==> config.mk <==
export PLATFORM = ihp-sg13g2
export DESIGN_NAME = axi_burst_addr_gen
export DESIGN_NICKNAME = d
export VERILOG_FILES = /design/src/rtl/axi_burst_addr_gen.sv
export SDC_FILE = /design/constraint.sdc
export NUM_CORES = 1
export LEC_CHECK = 0
export BUFFER_PORTS_ARGS = -buffer_cell sg13g2_buf_2
export CAP_MARGIN = 20
export CELL_PAD_IN_SITES_DETAIL_PLACEMENT = 2
export CELL_PAD_IN_SITES_GLOBAL_PLACEMENT = 2
export CORE_UTILIZATION = 40
export CTS_CLUSTER_DIAMETER = 50
export CTS_CLUSTER_SIZE = 6
export DETAILED_ROUTE_END_ITERATION = 6
export PLACE_DENSITY = 0.88
export SLEW_MARGIN = 20
export SYNTH_ARGS = -nofsm -noshare
export SYNTH_HDL_FRONTEND = slang
export SYNTH_SLANG_ARGS = --single-unit
export TNS_END_PERCENT = 1
==> constraint.sdc <==
create_clock -name clk -period 4.7 [get_ports clk]
set_input_delay 1.41 -clock clk [delete_from_list [all_inputs] [get_ports clk]]
set_output_delay 1.41 -clock clk [all_outputs]
set_load 0.05 [all_outputs]
==> src/rtl/axi_burst_addr_gen.sv <==
// AXI burst address generator: takes one FIXED/INCR/WRAP burst command and
// walks its beat addresses out over a valid/ready beat interface.
module axi_burst_addr_gen #(
    parameter int ADDR_W   = 32,
    parameter int LEN_W    = 8,
    parameter int MAX_SIZE = 2
) (
    input  logic              clk,
    input  logic              rst,
    input  logic              cmd_valid,
    output logic              cmd_ready,
    input  logic [ADDR_W-1:0] cmd_addr,
    input  logic [LEN_W-1:0]  cmd_len,
    input  logic [2:0]        cmd_size,
    input  logic [1:0]        cmd_burst,
    output logic              beat_valid,
    input  logic              beat_ready,
    output logic [ADDR_W-1:0] beat_addr,
    output logic              beat_last,
    output logic [LEN_W-1:0]  beat_idx,
    output logic              busy,
    output logic              cmd_err
);

    localparam logic [0:0] S_IDLE   = 1'b0;
    localparam logic [0:0] S_ACTIVE = 1'b1;

    // Wide enough for a 12-bit page offset plus (len+1) << 7 without overflow.
    localparam int CHK_W = (LEN_W + 9 > 14) ? LEN_W + 9 : 14;

    localparam logic [1:0] BURST_FIXED = 2'b00;
    localparam logic [1:0] BURST_INCR  = 2'b01;
    localparam logic [1:0] BURST_WRAP  = 2'b10;

    logic [0:0]        r_state;
    logic [ADDR_W-1:0] r_addr;
    logic [LEN_W-1:0]  r_idx;
    logic [LEN_W-1:0]  r_len;
    logic [ADDR_W-1:0] r_bytes;
    logic [1:0]        r_burst;
    logic [ADDR_W-1:0] r_wrap_lo;
    logic [ADDR_W-1:0] r_wrap_hi;
    logic              r_err;

    logic [ADDR_W-1:0] w_cmd_bytes;
    logic [ADDR_W-1:0] w_cmd_mask;
    logic [11:0]       w_cmd_page_off;
    logic [CHK_W-1:0]  w_beats;
    logic [CHK_W-1:0]  w_span;
    logic [CHK_W-1:0]  w_4k_end;
    logic              w_cross_4k;
    logic              w_wrap_len_ok;
    logic              w_unaligned;
    logic [ADDR_W-1:0] w_wrap_total;
    logic [ADDR_W-1:0] w_wrap_lo;
    logic              w_cmd_legal;
    logic              w_accept;
    logic              w_beat_fire;
    logic              w_last;
    logic [ADDR_W-1:0] w_incr_next;
    logic [ADDR_W-1:0] w_wrap_step;
    logic [ADDR_W-1:0] w_next_addr;

    // Command decode and legality checks
    assign w_cmd_bytes    = ADDR_W'(1) << cmd_size;
    assign w_cmd_mask     = w_cmd_bytes - ADDR_W'(1);
    assign w_cmd_page_off = cmd_addr[11:0] & ~w_cmd_mask[11:0];
    assign w_beats        = CHK_W'(cmd_len) + CHK_W'(1);
    assign w_span         = w_beats << cmd_size;
    assign w_4k_end       = CHK_W'(w_cmd_page_off) + w_span;
    assign w_cross_4k     = (w_4k_end > CHK_W'(4096));
    assign w_unaligned    = |(cmd_addr & w_cmd_mask);
    assign w_wrap_len_ok  = (cmd_len == LEN_W'(1)) || (cmd_len == LEN_W'(3)) ||
                            (cmd_len == LEN_W'(7)) || (cmd_len == LEN_W'(15));
    assign w_wrap_total   = ADDR_W'(w_span);
    assign w_wrap_lo      = cmd_addr & ~(w_wrap_total - ADDR_W'(1));

    always_comb begin
        w_cmd_legal = 1'b1;
        if (cmd_size > 3'(MAX_SIZE)) begin
            w_cmd_legal = 1'b0;
        end
        case (cmd_burst)
            BURST_FIXED: ;
            BURST_INCR:  if (w_cross_4k) w_cmd_legal = 1'b0;
            BURST_WRAP:  if (!w_wrap_len_ok || w_unaligned) w_cmd_legal = 1'b0;
            default:     w_cmd_legal = 1'b0;
        endcase
    end

    assign cmd_ready   = (r_state == S_IDLE);
    assign busy        = (r_state == S_ACTIVE);
    assign beat_valid  = (r_state == S_ACTIVE);
    assign beat_addr   = r_addr;
    assign beat_idx    = r_idx;
    assign cmd_err     = r_err;
    assign w_last      = (r_state == S_ACTIVE) && (r_idx == r_len);
    assign beat_last   = w_last;
    assign w_accept    = cmd_valid && cmd_ready;
    assign w_beat_fire = beat_valid && beat_ready;

    // INCR realigns after the first (possibly unaligned) beat.
    assign w_incr_next = (r_addr & ~(r_bytes - ADDR_W'(1))) + r_bytes;
    assign w_wrap_step = r_addr + r_bytes;

    always_comb begin
        w_next_addr = r_addr;
        case (r_burst)
            BURST_FIXED: w_next_addr = r_addr;
            BURST_INCR:  w_next_addr = w_incr_next;
            default:     w_next_addr = (w_wrap_step == r_wrap_hi) ? r_wrap_lo : w_wrap_step;
        endcase
    end

    always_ff @(posedge clk) begin
        if (rst) begin
            r_state   <= S_IDLE;
            r_addr    <= '0;
            r_idx     <= '0;
            r_len     <= '0;
            r_bytes   <= '0;
            r_burst   <= '0;
            r_wrap_lo <= '0;
            r_wrap_hi <= '0;
            r_err     <= 1'b0;
        end else begin
            r_err <= w_accept && !w_cmd_legal;
            case (r_state)
                S_IDLE: begin
                    if (w_accept && w_cmd_legal) begin
                        r_state   <= S_ACTIVE;
                        r_addr    <= cmd_addr;
                        r_idx     <= '0;
                        r_len     <= cmd_len;
                        r_bytes   <= w_cmd_bytes;
                        r_burst   <= cmd_burst;
                        r_wrap_lo <= w_wrap_lo;
                        r_wrap_hi <= w_wrap_lo + w_wrap_total;
                    end
                end
                default: begin
                    if (w_beat_fire) begin
                        if (w_last) begin
                            r_state <= S_IDLE;
                        end else begin
                            r_addr <= w_next_addr;
                            r_idx  <= r_idx + LEN_W'(1);
                        end
                    end
                end
            endcase
        end
    end

endmodule
# == Word level (Yosys, flattened, before mapping) ==
# Cells that the tools add are included.
# op_classes
multipliers,0
reduce_logical,18
n_mux,18
n_addsub,9
n_eq_ne,12
n_div,0
shifts,2
bitwise,8
n_lt_le_gt_ge,2
# ops
operator,n
$mux 32,5
$and 32x32->32,3
$add 32x32->32,2
$not 32->32,2
$pmux 32 s2,1
$sub 32x1->32 const B,2
$add 32x17->32,1
$eq 32x32->1,1
$mux 8,4
$reduce_or 32->1,1
$shl 1x3->32 const A,1
$sub 17x1->18 const B,1
$add 12x17->17,1
$gt 17x13->1 const B,1
$shl 9x3->17,1
$and 12x12->12,1
$not 12->12,1
$add 8x1->9 const B,1
$add 8x1->8 const B,1
$eq 8x1->1 const B,1
$eq 8x2->1 const B,1
$eq 8x3->1 const B,1
$eq 8x4->1 const B,1
$eq 8x8->1,1
other kinds (16),33
# totals
output_inout_bits,45
romBits,0
register_bits,148
word_cells,78
in_bits,49
latch_bits,0
ram_bits,0
mem_count,0

# == Depth between registers and ports, before layout ==
# Gate-level depths: netlist (run 1).
# logic_depth
word_depth,11
depth_mapped,22
depth_no_buf,13

# == Worst setup path after synthesis (run 1) ==
# OpenSTA, ideal clock, no wires.
# synth_path
kind,input -> register
start,input cmd_len[2]
end,"register r_addr[0], in the netlist beat_addr[0]"
path_slack_ns,0.954
t_required_ns,4.582
stages,21
t_arrival_ns,3.628
path_buffers,8
setup_time_ns,0.118
cell_sequence,buf_8 nand4_1 buf_4 or4_1 buf_2 and3_1 mux4_1 buf_4 nand2_1 and3_1 buf_2 mux2_1 nand3_1 nor4_2 nand4_1 a21o_1 buf_4 and2_1 buf_8 buf_16 mux2_1
# synth_between
elab_chain_cells,11
word_cells_on_any_way,19
classes_between,2 x add/sub; 1 x order compare; 4 x eq/ne; 1 x shift; 3 x mux; 8 x reduce/logical
# synth_lines
element,line,text
"start, declared",13,"input logic [LEN_W-1:0] cmd_len,"
branches (longest 7 deep; another with $add 12x17->17),n/a,
$pmux 1 s3 *,83,case (cmd_burst)
$logic_and 1x1->1 *,130,if (w_accept && w_cmd_legal) begin
$reduce_bool 2->1 (no line) *,n/a,
$reduce_and 4->1 (no line) *,n/a,
"end signal, assigned",132,r_addr <= cmd_addr;
"end signal, assigned",146,r_addr <= w_next_addr;
"end, declared",36,logic [ADDR_W-1:0] r_addr;
# Mark *: on every way between the ends.
# A chain may end at the register's enable or synchronous reset.

# == Worst setup path in the final report (run 1) ==
# layout_path
start,input cmd_size[0]
end,register r_len[4]
# layout_between
elab_chain_cells,10
word_cells_on_any_way,17
classes_between,2 x add/sub; 2 x order compare; 2 x shift; 4 x mux; 3 x bitwise; 4 x reduce/logical
# layout_lines
element,line,text
"start, declared",14,"input logic [2:0] cmd_size,"
$shl 1x3->32,65,assign w_cmd_bytes = ADDR_W'(1) << cmd_size;
$sub 32x1->32,66,assign w_cmd_mask = w_cmd_bytes - ADDR_W'(1);
$not 12->12,67,assign w_cmd_page_off = cmd_addr[11:0] & ~w_cmd_mask[11:0];
$and 12x12->12,67,
$add 12x17->17,70,assign w_4k_end = CHK_W'(w_cmd_page_off) + w_span;
$gt 17x13->1,71,assign w_cross_4k = (w_4k_end > CHK_W'(4096));
$mux 1,85,BURST_INCR: if (w_cross_4k) w_cmd_legal = 1'b0;
$pmux 1 s3 *,83,
$logic_and 1x1->1 *,130,
$reduce_and 2->1 (no line) *,n/a,
"end signal, assigned",134,r_len <= cmd_len;
"end, declared",38,logic [LEN_W-1:0] r_len;
# Mark *: on every way between the ends. The rest lies on a longest branch, timed or not.

==> run_results.csv, run 1 <==
group,metric,value,unit
cells_and_area,utilization,43.6,%
cts,cts_max_level,5,
detailed_routing,num_vias,14693,
floorplanning,rows,64,
cts,post_cts_resized,0,
pwr,vdd_drop_max,4070,µV
floorplanning,die_h,281,µm
run_status,violations,"max-fanout violations",
placement,hpwl,57.4,mm
cts,cts_hold_buf,0,
timing,timing.final.ws_setup,0.329,ns
timing,fin_crit,4.37,ns
cells_and_area,diodes,0,
cells_and_area,instances_no_fill,2078,
timing,fmax,0.229,GHz
worst_hold_path,holdCritPathClass,"flop to flop",
placement,dpl_worst_slack,0.0779,ns
pwr,intPower,2.68,mW
detailed_routing,drt_pass1_iterations,5,
timing,fin_crit_sh,93.0,%
pwr,combPwrFrac,16.3,%
placement,globalplace.congestion,0.483,
timing,slew_violations,0,
synthesis,synth.cell_area,24100,µm²
timing,hold_viol,0,
cells_and_area,fin_nets,2125,
synthesis,yosysTopAreaCell,"dfrbpq_1",
timing,max_slew_margin,78.6,%
setup_path,cp_max_fo,8,
detailed_routing,drc,0,
cells_and_area,mostFrequentLayoutCells,"nand2_1, nor2_1, a21oi_1, buf_1, o21ai_1",
cts,cts.sinks,124,
synthesis,syn-instance-count,1904,
timing,setup_tns,0,ns
cts,cts_setup_buffers,0,
placement,dp_cells,2025,
synthesis,ys_top_cells_by_area,"dfrbpq_1, nand2_1, mux2_1",
setup_path,path_class,"input pin to flop",
global_route,grt_max_degree,17,
synthesis,yosysUniqueCellTypes,39,
timing,whs,0.311,ns
cells_and_area,syn_to_final_growth,7.08,%
detailed_routing,drt-total-wl,79.7,mm
synthesis,synth_top_area_share,25.2,%
global_route,grt_pass1_wl,119,mm
floorplanning,nWellTaps,0,
pwr,total_power,3.56,mW
pwr,p_clk_share,41.6,%
timing,drv_fanout,1,
detailed_routing,first_iter_violations,1091,
cells_and_area,fin_area,25800,µm²
global_route,gr-usage-all-layers,13.2,%
setup_path,arrival,4.61,ns
global_route,globalRouteOverflowTotal,0,
cts,cts_tree,"built",
placement,io_buffers,93,
placement,place_area,24300,µm²
timing,tightest_slew,0.537,ns
cts,clock_latency,0.38,ns
setup_path,startpoint_type,"input pin",
pwr,switchingPower,0.870,mW
floorplanning,core_area,59300,µm²
run_status,outcome,"complete, but fails checks",
pwr,pwr-share-seq,42.1,%
synthesis,yosysSeqAreaShare,25.2,%
detailed_routing,wl_per_cell,38.3,µm
floorplanning,die-width,281,µm
pwr,p_sw_share,24.5,%
cts,clk_pin_slew,0.02,ns
cts,root_buffer,"buf_8",
detailed_routing,antenna_left,0,
cts,clock_path_buffers,3,
floorplanning,initial_core_util,40.7,%
detailed_routing,via_per_inst,7.07,
floorplanning,num_io_pins,94,
timing,clock_skew,0.0109,ns
cells_and_area,n_fill_cell,4119,
synthesis,avgSynthCellArea,12.7,µm²
pwr,p_leak,2160,nW
timing,rsz0062_at_grt,"no",
cells_and_area,layout_commonest_cell,"nand2_1",
setup_path,endpoint_kind,"flop",
global_route,grt_pass1_vias,15169,
floorplanning,dieArea,78800,µm²
cts,cts_buffers,49,
synthesis,synth-seq-cells,124,
cells_and_area,drive_above_1_share,8.47,%
job,max_cap_violations,0,
timing,setup_viol,0,
global_route,antenna_found_initial,0,
pwr,powerDensity,138,nW/µm²
setup_path,cp.required,4.94,ns
synthesis,ys_warn_count,1,
-- worst max-delay path, stage by stage --
cell and delay (ns):
buf_2 0.11, buf_1 0.20, nor2b_2 0.23, a22oi_1 0.14, nand3_1 0.14, nor2_1 0.07
nor2_1 0.27, a221oi_1 0.19, a221oi_1 0.18, buf_1 0.18, nand4_1 0.16, nand3_1 0.07
nand4_1 0.23, a21oi_1 0.23, buf_2 0.18, buf_2 0.14, buf_1 0.21, nand2_1 0.16
a21oi_1 0.10
-- registers in the layout (all words and copies together), names as in the netlist --
name	count
r_wrap_lo	32
cmd_err	1
r_burst	2
beat_idx	8
r_len	8
r_wrap_hi	32
beat_valid	1
r_bytes	8
beat_addr	32
-- per-layer routing --
metal	wire (µm)	vias to the layer above	global-route usage, %
Metal1	-	6799	-
Metal2	40000	7344	32.3
Metal5	70	-	0
Metal3	35200	542	20.7
Metal4	4440	8	0.947
-- cells in the mapped netlist (all sizes together) --
| library cell | count |
|---|---|
| mux2 | 88 |
| nand2 | 223 |
| nor2 | 183 |
| nor3 | 65 |
| and3 | 19 |
| nor2b | 45 |
| and2 | 40 |
| nor4 | 18 |
| xor2 | 49 |
| dfrbpq | 124 |
| nand3 | 80 |
| or2 | 28 |
| a21o | 30 |
| or4 | 17 |
| tiehi | 1 |
| and4 | 14 |
| nand2b | 39 |
| buf | 261 |
| mux4 | 1 |
| nand4 | 43 |
| xnor2 | 68 |
| or3 | 17 |
| a21oi | 165 |
| o21ai | 138 |
| inv | 54 |
| nand3b | 11 |
| a221oi | 33 |
| a22oi | 50 |
-- power by group through the flow --
stage	logic [mW]	clock network (mW)	registers [mW]
floorplan	0.434	0	1.50
CTS	0.564	1.48	1.50
finish	0.580	1.48	1.50
global route	0.627	1.54	1.50
global placement	0.524	0	1.50
detailed placement	0.547	0	1.51
-- cells by family after synthesis --
| kind of cell | count (synthesis) | synth area share (%) |
|---|---|---|
| flops | 124 | 25.2 |
| xor+xnor | 117 | 7.04 |
| other cells | 1 | 0.0301 |
| buf+inv | 315 | 12.9 |
| compound gates | 416 | 17.3 |
| mux | 89 | 6.77 |
| simple gates | 842 | 30.8 |
-- final timing paths --
kind	start	to	slack (ns)	depth (start not counted)
worst max register to register	beat_addr[16]	beat_addr[2]	0.79	16
worst max-delay path	cmd_size[0]	r_len[4]	0.33	19
worst min register to register	r_wrap_lo[9]	r_wrap_lo[9]	0.31	2
worst min-delay path	r_wrap_lo[9]	r_wrap_lo[9]	0.31	2
-- area by class of cell --
| class | count | area, µm² | area share [%] |
|---|---|---|---|
| tie | 124 | 900 | 3.48 |
| multi-input combinational | 1464 | 14900 | 57.8 |
| timing repair buffer | 259 | 2110 | 8.16 |
| clock buffer | 49 | 1500 | 5.82 |
| clock inverter | 4 | 21.8 | 0.0842 |
| sequential | 124 | 6070 | 23.5 |
| inverter | 54 | 296 | 1.14 |
(Power assumes the default switching activity.)
==> run 2: changes to the inputs <==
MAX_ROUTING_LAYER = Metal4   (was not set)
SETUP_SLACK_MARGIN = 0.3   (was not set)
==> run_results.csv, run 2 (synthesis gave the netlist of run 1 again) <==
group,metric,value,unit
floorplanning,num_io_pins,94,
floorplanning,initial_core_util,40.7,%
pwr,switchingPower,0.880,mW
global_route,grt_pass1_wl,120,mm
cells_and_area,fin_nets,2128,
detailed_routing,num_vias,14759,
setup_path,endpoint,"beat_idx[6]",
timing,setup_tns,0,ns
cts,clock_path_buffers,3,
setup_path,arrival,4.49,ns
floorplanning,rows,64,
global_route,antenna_found_initial,0,
setup_path,worst-path-stages,19,
setup_path,slowest_delay,0.31,ns
cts,root_buffer,"buf_8",
placement,io_buffers,93,
pwr,intPower,2.69,mW
setup_path,rr_worst_depth,16,
timing,tightest_slew,0.530,ns
cts,cts.sinks,124,
detailed_routing,wl_metal3,35.3,mm
cts,cts_max_level,5,
job,max_cap_violations,0,
global_route,grt_pass1_vias,15269,
pwr,powerDensity,138,nW/µm²
timing,clock_skew,0.00937,ns
run_status,outcome,"complete, but fails checks",
timing,setup_viol,0,
placement,globalplace.congestion,0.595,
detailed_routing,drt-total-wl,79.7,mm
setup_path,cp_slowest_cell,"mux4_1",
global_route,globalRouteOverflowTotal,0,
floorplanning,die_h,281,µm
cts,clock_latency,0.38,ns
detailed_routing,drt_pass1_iterations,5,
floorplanning,nWellTaps,0,
detailed_routing,drc,0,
cells_and_area,mostFrequentLayoutCells,"nand2_1, nor2_1, a21oi_1, buf_1, o21ai_1",
timing,drv_fanout,1,
cells_and_area,diodes,0,
global_route,gr-usage-all-layers,18.2,%
cells_and_area,fin_area,25900,µm²
detailed_routing,wl_per_cell,38.3,µm
timing,fmax,0.235,GHz
pwr,vdd_drop_max,4090,µV
pwr,p_leak,2160,nW
setup_path,reg2reg_from,"beat_addr[16]",
cells_and_area,layout_commonest_cell,"nand2_1",
setup_path,cp_max_fo,8,
pwr,p_clk_share,41.8,%
setup_path,path_cells,"buf_2 > nand4_1 > buf_1 > buf_1 > or4_1 > and3_1 > mux4_1 > nand2_1 > and3_1 > mux2_1 > nand3_1 > nor4_2 > nand4_1 > a21o_1 > buf_2 > buf_1 > nand2_1 > buf_1 > nor2_1",
setup_path,reg2reg_slack,0.75,ns
floorplanning,die-width,281,µm
detailed_routing,first_iter_violations,1017,
cells_and_area,syn_to_final_growth,7.22,%
detailed_routing,wl_metal2,40.4,mm
detailed_routing,wl_metal4,4.09,mm
setup_path,crit_family,"simple AND/OR/NAND/NOR gates",
setup_path,path_class,"input pin to flop",
detailed_routing,via_per_inst,7.09,
setup_path,timing.rr.end,"beat_addr[2]",
cts,cts_buffers,49,
global_route,grt_max_degree,17,
setup_path,path_common_cell,"buf_1",
detailed_routing,antenna_left,0,
pwr,p_sw_share,24.7,%
cells_and_area,drive_above_1_share,8.60,%
cts,clk_pin_slew,0.02,ns
setup_path,crit_path_start,"cmd_len[3]",
worst_hold_path,holdCritPathClass,"flop to flop",
setup_path,cp.required,4.95,ns
setup_path,endpoint_kind,"flop",
timing,fin_crit_sh,90.4,%
pwr,pwr-share-seq,41.9,%
timing,slew_violations,0,
placement,place_area,24300,µm²
floorplanning,dieArea,78800,µm²
cts,cts_tree,"built",
timing,fin_crit,4.25,ns
placement,hpwl,57.4,mm
setup_path,crit_buf_inv,6,
run_status,violations,"max-fanout violations",
timing,max_slew_margin,78.9,%
floorplanning,core_area,59300,µm²
cts,cts_hold_buf,0,
pwr,combPwrFrac,16.3,%
timing,rsz0062_at_grt,"yes",
setup_path,startpoint_type,"input pin",
timing,hold_viol,0,
-- run 2: cell count changes in the layout (fill, tap and decap cells not counted), sizes merged --
cell / previous run / this run
buf: 308 / 311
-- run 2: final cells by class --
cell class              count  area, µm²
fillers                  4114      33500
multi-input cells        1464      14900
flip-flops and latches    124       6070
repair buffers            262       2130
clock buffers              49       1500
tie cells                 124        900
inverters                  54        296
clock inverters             4       21.8
-- run 2: through the flow --
| step | hold slack [ns] | setup WS, ns | util (%) | cells | total power [mW] |
|---|---|---|---|---|---|
| finish | 0.313 | 0.452 | 43.6 | 2081 | 3.57 |
| global route | 0.335 | 0.228 | 43.6 | 2081 | 3.67 |
| CTS | 0.312 | 0.411 | 43.6 | 2078 | 3.54 |
| detailed placement | 0.292 | 0.0779 | 41.0 | 2025 | 2.05 |
| global placement | 0.281 | 0.198 | 41.0 | 2025 | 2.03 |
| floorplan | 0.271 | 0.954 | - | 2027 | 1.94 |
-- run 2: routing by layer --
metal   track usage [%]  up-vias  part of all wire [%]
Metal2             32.3     7397                    51
Metal3             20.7      551                    44
Metal5                -        -                     0
Metal4            0.936        0                   5.1
Metal1                -     6811                     -
-- run 2: worst min-delay path, cell delays in order (launching register included) --
cell and delay [ns]:
dfrbpq_1 0.18, nand2_1 0.04, a21oi_1 0.05
-- run 2: what timing repair did --
action	4_1_cts	5_1_grt
resized for setup	0	3
hold endpoints to repair	0	0
endpoints found under the setup margin	0	39
setup buffers	0	3
-- run 2: power by group through the flow --
| stage | clock [mW] | sequential [mW] | combinational, mW |
|---|---|---|---|
| 2_1_floorplan | 0 | 1.50 | 0.434 |
| 3_3_place_gp | 0 | 1.50 | 0.524 |
| 3_5_place_dp | 0 | 1.51 | 0.547 |
| 4_1_cts | 1.48 | 1.50 | 0.564 |
| 5_1_grt | 1.54 | 1.50 | 0.628 |
| 6_report | 1.49 | 1.50 | 0.581 |
-- run 2: worst min-delay path by stage --
| stage | startpoint | end | slack (ns) | cells past startpoint |
|---|---|---|---|---|
| 2_1_floorplan | r_wrap_lo[14] | r_wrap_lo[14] | 0.27 | 2 |
| 3_3_place_gp | r_wrap_lo[14] | r_wrap_lo[14] | 0.28 | 2 |
| 3_5_place_dp | r_wrap_lo[5] | r_wrap_lo[5] | 0.29 | 2 |
| 4_1_cts | r_wrap_lo[3] | r_wrap_lo[3] | 0.31 | 2 |
| 5_1_grt | r_wrap_lo[14] | r_wrap_lo[14] | 0.33 | 2 |
| 6_report | r_wrap_lo[9] | r_wrap_lo[9] | 0.31 | 2 |
==> run 3: changes to the inputs <==
CORE_ASPECT_RATIO = 0.7   (was not set)
==> run_results.csv, run 3 (synthesis gave the netlist of run 1 again) <==
group,metric,value,unit
timing,fmax,0.225,GHz
detailed_routing,wl_metal4,8.22,mm
detailed_routing,drt-total-wl,95.6,mm
detailed_routing,antenna_left,0,
timing,setup_tns,0,ns
global_route,grt_pass1_vias,15713,
timing,tightest_slew,0.602,ns
detailed_routing,top_layer,"Metal4",
cts,clock_latency,0.30,ns
detailed_routing,wl_metal2,44.5,mm
detailed_routing,num_vias,16177,
setup_path,cp_slowest_cell,"nand4_1",
cts,cts_max_level,5,
timing,hold_viol,0,
pwr,vdd_drop_max,4990,µV
timing,fin_crit,4.45,ns
setup_path,cp_max_fo,7,
pwr,p_leak,2100,nW
floorplanning,initial_core_util,41.1,%
run_status,violations,"max-fanout violations",
pwr,powerDensity,159,nW/µm²
floorplanning,rows,53,
cells_and_area,fin_nets,2154,
timing,slew_violations,0,
cts,cts_tree,"built",
run_status,outcome,"complete, but fails checks",
timing,clock_skew,0.00902,ns
detailed_routing,drt_pass1_iterations,5,
placement,io_buffers,93,
setup_path,arrival,4.61,ns
cts,cts.sinks,124,
global_route,grt_pass1_wl,130,mm
cts,clock_path_buffers,3,
floorplanning,num_io_pins,94,
timing,whs,0.306,ns
setup_path,startpoint_type,"input pin",
floorplanning,nWellTaps,0,
detailed_routing,drc,0,
placement,place_area,24300,µm²
detailed_routing,wl_metal3,43.0,mm
timing,setup_viol,0,
setup_path,endpoint_kind,"flop",
cts,cts_hold_buf,0,
cells_and_area,diodes,0,
timing,drv_fanout,1,
cells_and_area,utilization,45.6,%
setup_path,path_class,"input pin to flop",
setup_path,cp.required,4.86,ns
cts,root_buffer,"buf_16",
global_route,globalRouteOverflowTotal,0,
floorplanning,core_area,58800,µm²
setup_path,crit_path_start,"cmd_len[3]",
floorplanning,die-width,329,µm
setup_path,reg2reg_from,"beat_addr[16]",
global_route,gr-usage-all-layers,19.7,%
cells_and_area,mostFrequentLayoutCells,"nand2_1, nor2_1, buf_1, a21oi_1, o21ai_1",
floorplanning,die_h,241,µm
cells_and_area,drive_above_1_share,9.07,%
global_route,antenna_found_initial,0,
detailed_routing,first_iter_violations,1705,
cts,cts_buffers,49,
floorplanning,dieArea,79000,µm²
cells_and_area,layout_commonest_cell,"nand2_1",
setup_path,slowest_delay,0.24,ns
placement,globalplace.congestion,0.600,
worst_hold_path,holdCritPathClass,"flop to flop",
worst_hold_path,hold_start,"r_bytes[3]",
placement,dp_cells,2023,
timing,max_slew_margin,76.0,%
cells_and_area,syn_to_final_growth,11.0,%
cts,clk_pin_slew,0.02,ns
timing,fin_crit_sh,94.7,%
detailed_routing,wl_per_cell,45.4,µm
cells_and_area,fin_area,26800,µm²
timing,rsz0062_at_grt,"yes",
placement,hpwl,60.4,mm
job,max_cap_violations,0,
setup_path,path_cells,"buf_2 > nand4_1 > buf_1 > buf_1 > o21ai_1 > nand4_1 > o21ai_1 > or2_2 > a221oi_1 > a221oi_1 > buf_2 > nand4_1 > nand3_1 > nand4_1 > a21oi_1 > buf_2 > buf_2 > buf_1 > nand2_1 > a21oi_1",
detailed_routing,via_per_inst,7.68,
global_route,grt_max_degree,17,
cells_and_area,instances_no_fill,2107,
==> run 3: changes by cell type in the layout (fill, tap and decap cells not counted), sizes merged <==
cell / previous run / this run
buf: 311 / 337
==> run 3: final timing paths <==
path                       end  cells past startpoint  slack, ns
setup reg to reg  beat_addr[8]                     17       0.29
setup / recovery  r_wrap_hi[3]                     20       0.25
hold reg to reg     r_bytes[3]                      1       0.31
hold / removal      r_bytes[3]                      1       0.31
==> run 3: worst max-delay path: cells and delay by family <==
kind	cells	cell delay (ns)
simple gates	7	1.14
compound gates	6	0.98
buf+inv	7	1.05
==> run 3: timing repair <==
item                       4_1_cts  5_1_grt
setup endpoints to repair       77      117
resized for setup                0       19
pin swaps                        1       14
setup buffers                    2       29
hold endpoints to repair         0        0
==> run 3: per-stage QoR <==
step / worst slack [ns] / power (mW)
final: 0.247 / 4.25
after global routing: 0.125 / 4.34
after CTS: 0.169 / 4.16
after detailed placement: -0.117 / 2.06
after global placement: 0.170 / 2.03
after floorplan: 0.954 / 1.94
==> run 3: power breakdown <==
part / internal [mW] / total (mW) / switching (mW)
combinational: 0.212 / 0.644 / 0.431
clock: 1.51 / 2.11 / 0.592
sequential: 1.47 / 1.50 / 0.0321
==> run 3: layout make-up <==
class                           count  area [µm²]
Fill cell                        3993       32000
Multi-Input combinational cell   1464       15000
Sequential cell                   124        6070
Timing Repair Buffer              288        2320
Clock buffer                       49        2220
Tie cell                          124         900
Inverter                           54         296
Clock inverter                      4        21.8
==> run 3: layer usage <==
| layer | vias to the layer above | GRT usage (%) |
|---|---|---|
| Metal5 | - | - |
| Metal4 | 0 | 0.661 |
| Metal3 | 1099 | 23.7 |
| Metal2 | 8226 | 33.7 |
| Metal1 | 6852 | - |
